**src/rtl/vga_pkg.sv**
```systemverilog
// vga_pkg: shared defaults, pixel format encodings and colour-bar channel bits for the VGA pipeline.
package vga_pkg;
    localparam int DEF_COLOR_WIDTH   = 4;
    localparam int DEF_REZ_MAX_WIDTH = 11;
    typedef enum logic {
        FMT_RGB = 1'b0,
        FMT_BGR = 1'b1
    } fmt_e;
    // bar index bit that lights each channel
    localparam int BAR_R = 0;
    localparam int BAR_G = 1;
    localparam int BAR_B = 2;
endpackage

```
**src/rtl/vga_color_window_if.sv**
```systemverilog
// vga_color_window_if: pixel/counter/config inputs and colour outputs of the colour window stage.
interface vga_color_window_if import vga_pkg::*; #(
    parameter int COLOR_WIDTH   = DEF_COLOR_WIDTH,
    parameter int REZ_MAX_WIDTH = DEF_REZ_MAX_WIDTH
);
    logic [3*COLOR_WIDTH-1:0] data;
    logic [REZ_MAX_WIDTH-1:0] count_h;
    logic [REZ_MAX_WIDTH-1:0] count_v;
    logic [REZ_MAX_WIDTH-1:0] h_left_margin;
    logic [REZ_MAX_WIDTH-1:0] h_right_margin;
    logic [REZ_MAX_WIDTH-1:0] v_left_margin;
    logic [REZ_MAX_WIDTH-1:0] v_right_margin;
    logic                     border_en;
    logic [3*COLOR_WIDTH-1:0] border_color;
    logic                     format;
    logic                     test_mode;
    logic [COLOR_WIDTH-1:0]   red;
    logic [COLOR_WIDTH-1:0]   green;
    logic [COLOR_WIDTH-1:0]   blue;
    logic                     active;
    modport master (
        output data, count_h, count_v, h_left_margin, h_right_margin, v_left_margin, v_right_margin,
        output border_en, border_color, format, test_mode,
        input  red, green, blue, active
    );
    modport slave (
        input  data, count_h, count_v, h_left_margin, h_right_margin, v_left_margin, v_right_margin,
        input  border_en, border_color, format, test_mode,
        output red, green, blue, active
    );
endinterface

```
**src/rtl/vga_delay_line.sv**
```systemverilog
// vga_delay_line: WIDTH x DEPTH shift register with synchronous clear.
module vga_delay_line #(
    parameter int WIDTH = 1,
    parameter int DEPTH = 1
) (
    input  logic             clk,
    input  logic             rst,
    input  logic [WIDTH-1:0] d,
    output logic [WIDTH-1:0] q
);
    logic [WIDTH-1:0] pipe [DEPTH];
    always_ff @(posedge clk) begin
        if (rst) begin
            for (int i = 0; i < DEPTH; i++) pipe[i] <= '0;
        end else begin
            pipe[0] <= d;
            for (int i = 1; i < DEPTH; i++) pipe[i] <= pipe[i-1];
        end
    end
    assign q = pipe[DEPTH-1];
endmodule

```
**src/rtl/vga_color_window.sv**
```systemverilog
// vga_color_window: gates pixel colour to the display region, with border, channel order and frame-start margins.
// Define VGA_COLOR_TEST_PATTERN_EN to build the colour-bar source selected by test_mode.
module vga_color_window import vga_pkg::*; #(
    parameter int COLOR_WIDTH   = DEF_COLOR_WIDTH,
    parameter int REZ_MAX_WIDTH = DEF_REZ_MAX_WIDTH,
    parameter int PIPE_DEPTH    = 2,
    parameter int BAR_SHIFT     = 6
) (
    input logic               clk,
    input logic               rst,
    vga_color_window_if.slave bus
);
    localparam int CW = COLOR_WIDTH;
    localparam int RW = REZ_MAX_WIDTH;
`ifdef VGA_COLOR_TEST_PATTERN_EN
    localparam int BW = 5;
`else
    localparam int BW = 2;
`endif
    logic [RW-1:0]   hl, hr, vl, vr;
    logic            armed;
    logic            frame_start, in_c, edge_c;
    logic [BW-1:0]   dec_d, dec_q;
    logic [3*CW-1:0] data_fmt, pix;
    assign frame_start = bus.count_h == '0 && bus.count_v == '0;
    // margins only move at frame start so a frame never tears
    always_ff @(posedge clk) begin
        if (rst) begin
            {hl, hr, vl, vr} <= '0;
            armed <= 1'b0;
        end else if (frame_start) begin
            {hl, hr, vl, vr} <= {bus.h_left_margin, bus.h_right_margin, bus.v_left_margin, bus.v_right_margin};
            armed <= 1'b1;
        end
    end
    assign in_c = armed && bus.count_h >= hl && bus.count_h <= hr && bus.count_v >= vl && bus.count_v <= vr;
    assign edge_c = in_c && (bus.count_h == hl || bus.count_h == hr || bus.count_v == vl || bus.count_v == vr);
`ifdef VGA_COLOR_TEST_PATTERN_EN
    logic [RW-1:0] rel;
    logic [2:0]    bar;
    assign rel = bus.count_h - hl;
    assign dec_d = {in_c, edge_c, 3'(rel >> BAR_SHIFT)};
    assign bar = dec_q[2:0];
`else
    assign dec_d = {in_c, edge_c};
`endif
    // the first delay stage is the registered region test
    vga_delay_line #(.WIDTH(BW), .DEPTH(PIPE_DEPTH)) u_dly (.clk(clk), .rst(rst), .d(dec_d), .q(dec_q));
    assign data_fmt = fmt_e'(bus.format) == FMT_BGR
        ? {bus.data[CW-1:0], bus.data[2*CW-1:CW], bus.data[3*CW-1:2*CW]} : bus.data;
`ifdef VGA_COLOR_TEST_PATTERN_EN
    assign pix = dec_q[BW-2] && bus.border_en ? bus.border_color
        : bus.test_mode ? {{CW{bar[BAR_B]}}, {CW{bar[BAR_G]}}, {CW{bar[BAR_R]}}} : data_fmt;
`else
    assign pix = dec_q[BW-2] && bus.border_en ? bus.border_color : data_fmt;
`endif
    always_ff @(posedge clk) begin
        if (rst || !dec_q[BW-1]) begin
            {bus.blue, bus.green, bus.red} <= '0;
            bus.active <= 1'b0;
        end else begin
            {bus.blue, bus.green, bus.red} <= pix;
            bus.active <= 1'b1;
        end
    end
endmodule

```
**src/flat_wrapper.sv**
```systemverilog
// flat-port wrapper written by rule: the top's interface ports become plain ports
module vga_color_window_flat import vga_pkg::*;
#(
    parameter int COLOR_WIDTH   = DEF_COLOR_WIDTH,
    parameter int REZ_MAX_WIDTH = DEF_REZ_MAX_WIDTH,
    parameter int PIPE_DEPTH    = 2,
    parameter int BAR_SHIFT     = 6
)
  (clk, rst, bus_data, bus_count_h, bus_count_v, bus_h_left_margin, bus_h_right_margin, bus_v_left_margin, bus_v_right_margin, bus_border_en, bus_border_color, bus_format, bus_test_mode, bus_red, bus_green, bus_blue, bus_active);
  vga_color_window_if #(.COLOR_WIDTH(COLOR_WIDTH), .REZ_MAX_WIDTH(REZ_MAX_WIDTH)) bus_i ();
  input logic clk;
  input logic rst;
  input wire logic [$bits(bus_i.data)-1:0] bus_data;
  input wire logic [$bits(bus_i.count_h)-1:0] bus_count_h;
  input wire logic [$bits(bus_i.count_v)-1:0] bus_count_v;
  input wire logic [$bits(bus_i.h_left_margin)-1:0] bus_h_left_margin;
  input wire logic [$bits(bus_i.h_right_margin)-1:0] bus_h_right_margin;
  input wire logic [$bits(bus_i.v_left_margin)-1:0] bus_v_left_margin;
  input wire logic [$bits(bus_i.v_right_margin)-1:0] bus_v_right_margin;
  input wire logic [$bits(bus_i.border_en)-1:0] bus_border_en;
  input wire logic [$bits(bus_i.border_color)-1:0] bus_border_color;
  input wire logic [$bits(bus_i.format)-1:0] bus_format;
  input wire logic [$bits(bus_i.test_mode)-1:0] bus_test_mode;
  output wire logic [$bits(bus_i.red)-1:0] bus_red;
  output wire logic [$bits(bus_i.green)-1:0] bus_green;
  output wire logic [$bits(bus_i.blue)-1:0] bus_blue;
  output wire logic [$bits(bus_i.active)-1:0] bus_active;
  assign bus_i.data = bus_data;
  assign bus_i.count_h = bus_count_h;
  assign bus_i.count_v = bus_count_v;
  assign bus_i.h_left_margin = bus_h_left_margin;
  assign bus_i.h_right_margin = bus_h_right_margin;
  assign bus_i.v_left_margin = bus_v_left_margin;
  assign bus_i.v_right_margin = bus_v_right_margin;
  assign bus_i.border_en = bus_border_en;
  assign bus_i.border_color = bus_border_color;
  assign bus_i.format = bus_format;
  assign bus_i.test_mode = bus_test_mode;
  assign bus_red = bus_i.red;
  assign bus_green = bus_i.green;
  assign bus_blue = bus_i.blue;
  assign bus_active = bus_i.active;
  vga_color_window #(.COLOR_WIDTH(COLOR_WIDTH), .REZ_MAX_WIDTH(REZ_MAX_WIDTH), .PIPE_DEPTH(PIPE_DEPTH), .BAR_SHIFT(BAR_SHIFT)) u_core (.clk(clk), .rst(rst), .bus(bus_i));
endmodule
```
**config.mk**
```make
export PLATFORM = asap7
export DESIGN_NAME = vga_color_window_flat
export DESIGN_NICKNAME = d
export VERILOG_FILES = /design/src/rtl/vga_pkg.sv /design/src/rtl/vga_color_window_if.sv /design/src/rtl/vga_delay_line.sv /design/src/rtl/vga_color_window.sv /design/src/flat_wrapper.sv
export SDC_FILE = /design/constraint.sdc
export NUM_CORES = 1
export LEC_CHECK = 0
export BUFFER_PORTS_ARGS = -buffer_cell BUFx4_ASAP7_75t_R
export CAP_MARGIN = 20
export CORE_UTILIZATION = 50
export CORNER = TC
export CTS_CLUSTER_DIAMETER = 10
export CTS_CLUSTER_SIZE = 30
export DETAILED_ROUTE_END_ITERATION = 8
export HOLD_SLACK_MARGIN = 8.0
export PLACE_DENSITY = 0.77
export SETUP_SLACK_MARGIN = 50.0
export SLEW_MARGIN = 15
export SYNTH_ARGS = -nofsm -noshare
export SYNTH_HDL_FRONTEND = slang
export SYNTH_SLANG_ARGS = --single-unit
export TNS_END_PERCENT = 20
```
**constraint.sdc**
```tcl
# times in ps, capacitances in fF
create_clock -name clk -period 325 [get_ports clk]
set_input_delay 32.5 -clock clk [delete_from_list [all_inputs] [get_ports clk]]
set_output_delay 32.5 -clock clk [all_outputs]
set_load 0.5 [all_outputs]
```
# Yosys cells after proc, flatten, opt, wreduce, memory -nomap -nowiden
# Memory sizes are Yosys's and may differ from the RTL's.
# Cells that the tools add are included.
dict set report word_totals {
  regBits 58
  in_bits 95
  n_memories 1
  mem_bits_rw 4
}
# name words width read_ports rd_ports_with_merged_regs wr line_no
set memory_table {}
lappend memory_table {u_core.u_dly.pipe 2 2 2 0 2 vga_delay_line.sv:11} ;# logic [WIDTH-1:0] pipe [DEPTH];
dict set report classes {
  muxes 8
  n_reduce_logical 14
  order_cmp 4
  eq_ne 4
  bitwise 2
}
# op count
set op_table {}
lappend op_table {{11-bit equality test} 4}
lappend op_table {{12-bit two-way mux} 2}
lappend op_table {{11-bit >= comparator} 2}
lappend op_table {{11-bit less-or-equal comparator} 2}
lappend op_table {{11-bit logical NOT} 2}
lappend op_table {{1-bit logical AND} 7}
lappend op_table {{1-bit logical OR} 4}
lappend op_table {{1-bit two-way mux} 4}
lappend op_table {{2-bit two-way mux} 2}
lappend op_table {{1-bit bitwise OR} 2}
lappend op_table {{1-bit logical NOT} 1}

# Longest topological paths before layout
dict set report logic_depth {
  word_depth 7
  depth_mapped 8
  mapped_depth_nobuf 6
}

# By module
# A second synthesis with hierarchy kept.
dict set report unflattened {
  hier_cells 392
  area_unflattened_um2 54.238
}
# module instances cells_per_inst area_each_um2
set modules_own_cells {}
lappend modules_own_cells {vga_color_window 1 379 52.313}
lappend modules_own_cells {vga_delay_line 1 13 1.925}

# Worst setup path before layout
# OpenSTA, ideal clock, no wires.
dict set report synth_timing {
  path_kind {input port to flip-flop}
  from {input port bus_count_h[3]}
  to {register u_core.vr[9]}
  stages 8
  arrival_ps 272.0
  slack_ps 32.9
  n_path_buf 2
  setup_time_ps 20.1
  cell_sequence {OR4x1 > OR5x1 > OR3x1 > OR4x1 > BUFx6f > BUFx3 > NAND2x1 > OA211x2}
}
dict set report synth_via {
  elab_chain_cells 2
}
# element line_no
set synth_lines {}
lappend synth_lines {{from (decl)} flat_wrapper.sv:14} ;# input wire logic [$bits(bus_i.count_h)-1:0] bus_count_h;
lappend synth_lines {{11-bit logical NOT} vga_color_window.sv:25} ;# assign frame_start = bus.count_h == '0 && bus.count_v == '0;
lappend synth_lines {{1-bit logical AND} vga_color_window.sv:25}
lappend synth_lines {{to (signal assigned)} vga_color_window.sv:32} ;# {hl, hr, vl, vr} <= {bus.h_left_margin, bus.h_right_margin, bus.v_left_margin, bus.v_right_margin};
lappend synth_lines {{to (decl)} vga_color_window.sv:20} ;# logic [RW-1:0] hl, hr, vl, vr;
# Every way passes these cells.
# A chain may end at the register's enable or synchronous reset.

==> flow_metrics.tcl <==
set metrics [dict create \
    outcome "complete, no violations" \
    ant_nets 0 \
    finalHoldViolCount 0 \
    clockRootBuffer "BUFx2" \
    m3_usage 0.1734 \
    cts_buffers 9 \
    synthDistinctLibCells 33 \
    drcViolationCount 0 \
    synth-seq-area-share 0.3600 \
    routedWlPerCell_um 1.842 \
    finalSetupViolCount 0 \
    critical_path_class "reg -> reg" \
    relSlewSlack 0.6104 \
    grt_first_pass_wirelength_mm 1.792 \
    fp.dieH_um 12.02 \
    maxSlewViolCount 0 \
    fin_ws_ps 55.63 \
    synth_compound_area_frac 0.2625 \
    path_max_fanout 3 \
    pin_count 108 \
    worst_ep_required_time_ps 375 \
    finalClockSkew_ps 5.595 \
    synth-xor-area-share 0.1054 \
    grt_usage 0.09450 \
    vdd_drop_max_v 0.002500 \
    die_area_um2 144.5 \
    vias 4099 \
    clk_pin_slew_ps 31 \
    yosysTopAreaCell "DFFHQNx1" \
    powerDensity_nw_per_um2 6430 \
    grt.overflow.total 0 \
    worstMarginPinSlew_ps 124.7 \
    dr.pass1.iters 4 \
    start_util 0.5171 \
    areaGrowthSynthToFinish_pct 36.00 \
    arrival_ps 320 \
    layout_commonest_cell "BUFx4" \
    seq_area_um2 18.08 \
    grtUsagem4 0.03774 \
    globalplace.congestion 0.5524 \
    synth_area_um2 50.21 \
    leakagePower_uw 0.06487 \
    clock_path_buffers 2 \
    synth_comb_area_leader "compound AO/OA/AOI/OAI gates" \
    avgSynthCellArea_um2 0.1376 \
    finalWirelength_mm 1.122 \
    layout_common_cells "106 x BUFx4, 71 x OA211x2, 71 x BUFx2" \
    synth_simple_gate_area_share 0.1934 \
    postSynthCellCount 365 \
    r2r_setup_slack_ps 56 \
    clock_latency_ps 64 \
    synth_nets 460 \
    endpoint_kind "flop" \
    holdCritPathClass "in -> reg" \
    diodes 0 \
    core-area_um2 97.10 \
    cts_tree "built" \
    yosys_warnings 1 \
    ys_top_cells_by_area "DFFHQNx1 36%, OA211x2 16%, NAND2x1 10%" \
    clock_sinks 62 \
    crit_path_start_kind "flop" \
    grt_max_degree 50 \
    rsz0062_at_grt "no" \
    layout.nets 627 \
    synth-seq-cells 62 \
    row_count 36 \
    post-place-ws_ps -2.359 \
    grt_pass1_vias 3873 \
    die_w_um 12.02 \
    drive_gt1_frac 0.6145 \
    fin_total_pwr_uw 439.1 \
    cap_violations 0 \
    drt_iter0_drc 131 \
    postLayoutCellArea_um2 68.29 \
    fin_crit_ps 269.4 \
    use_m2 0.2102 \
    busiest_layer "M2" \
    via_per_inst 6.731 \
    synthDominantCellAreaShare 0.3600 \
    period_share 0.8288 \
    holdWs_ps 17.49 \
    htreeDepth 3 \
    multiInputGateArea_um2 29.32 \
    yosys.area_share.adder 0.01568 \
    post_dp_cell_area_um2 62.07 \
    portBuffers 106 \
    fmax_mhz 3712 \
    dp_hpwl_um 814.2 \
    fillers 510 \
]
-- synthesized netlist by cell type --
library cell	count
AND2x2	8
AND3x1	7
AND4x1	6
AND5x1	5
AO21x1	7
AO221x1	9
AO22x1	5
AO31x2	1
AO32x1	1
AOI21x1	4
AOI22x1	1
BUFx12f	1
BUFx2	13
BUFx3	1
BUFx4f	3
BUFx6f	2
DFFHQNx1	62
INVx1	28
MAJx2	6
NAND2x1	59
NOR2x1	5
OA211x2	71
OA21x2	3
OA221x2	1
OA22x2	3
OAI21x1	2
OAI22x1	1
OR2x2	8
OR3x1	2
OR4x1	6
OR5x1	1
XNOR2x2	3
XOR2x2	30
-- path summary, 6_finish.rpt --
check | startpoint | to | cells past startpoint
setup reg to reg | u_core.hl[7] | u_core.u_dly.pipe[0][0] | 6
hold reg to reg | u_core.u_dly.pipe[0][0] | u_core.u_dly.pipe[0][2] | 1
setup / recovery | u_core.hl[7] | u_core.u_dly.pipe[0][0] | 6
hold / removal | rst | u_core.u_dly.pipe[0][1] | 4
-- state kept, by name (all words and copies together), names as in the netlist --
| signal | cells |
|---|---|
| u_core.armed | 1 |
| u_core.bus.active | 1 |
| u_core.bus.blue | 4 |
| u_core.bus.green | 4 |
| u_core.bus.red | 4 |
| u_core.hl | 11 |
| u_core.hr | 11 |
| u_core.u_dly.pipe | 4 |
| u_core.vl | 11 |
| u_core.vr | 11 |
-- cells by family (layout without fill, tap and decap cells) --
family	count (synthesis)	in the layout
AO/OA/AOI/OAI	109	109
XOR/XNOR	33	33
adder cells (fa/ha/maj)	6	6
buffers and inverters	48	220
flip-flops	62	62
AND/OR/NAND/NOR	107	107
-- final cells by class --
cell class / count / area share
multi-input cells: 255 / 0.4293
repair buffers: 176 / 0.2383
inverters: 28 / 0.01793
flip-flops and latches: 62 / 0.2647
clock buffers: 16 / 0.01900
well taps: 72 / 0.03074
-- timing repair --
item | in CTS | in global routing
setup buffers | 1 | 5
resized for setup | 0 | 1
pin swaps | 0 | 7
hold buffers | 54 | 4
hold endpoints to repair | 57 | 4
setup endpoints to repair | 1 | 2
-- metrics by stage --
stage / setup TNS (ps) / instances / util
after global placement: 0 / 529 / 0.6392
after floorplan: 0 / 365 / -
after global routing: 0 / 609 / 0.7033
after CTS: 0 / 600 / 0.6940
after detailed placement: -8.619 / 529 / 0.6392
final: 0 / 609 / 0.7033
-- where the power goes --
group | internal (uW) | switching, uW
clock | 56.1 | 77.6
combinational | 53.9 | 27.4
sequential | 224 | 0.000123
-- critical path, stage by stage (launching register included) --
cell,delay (ps)
DFFHQNx1,66
XOR2x2,40
AND5x2,42
AND4x1,31
AO221x1,24
OA221x2,25
AND4x1,27
-- layer usage --
| metal | wire length (um) | up-vias |
|---|---|---|
| M3 | 506 | 229 |
| M6 | 0 | 0 |
| M2 | 444 | 2157 |
| M1 | - | 1654 |
| M5 | 64 | 0 |
| M4 | 106 | 59 |
| M7 | 0 | - |
Power figures use the tool's default switching activity.
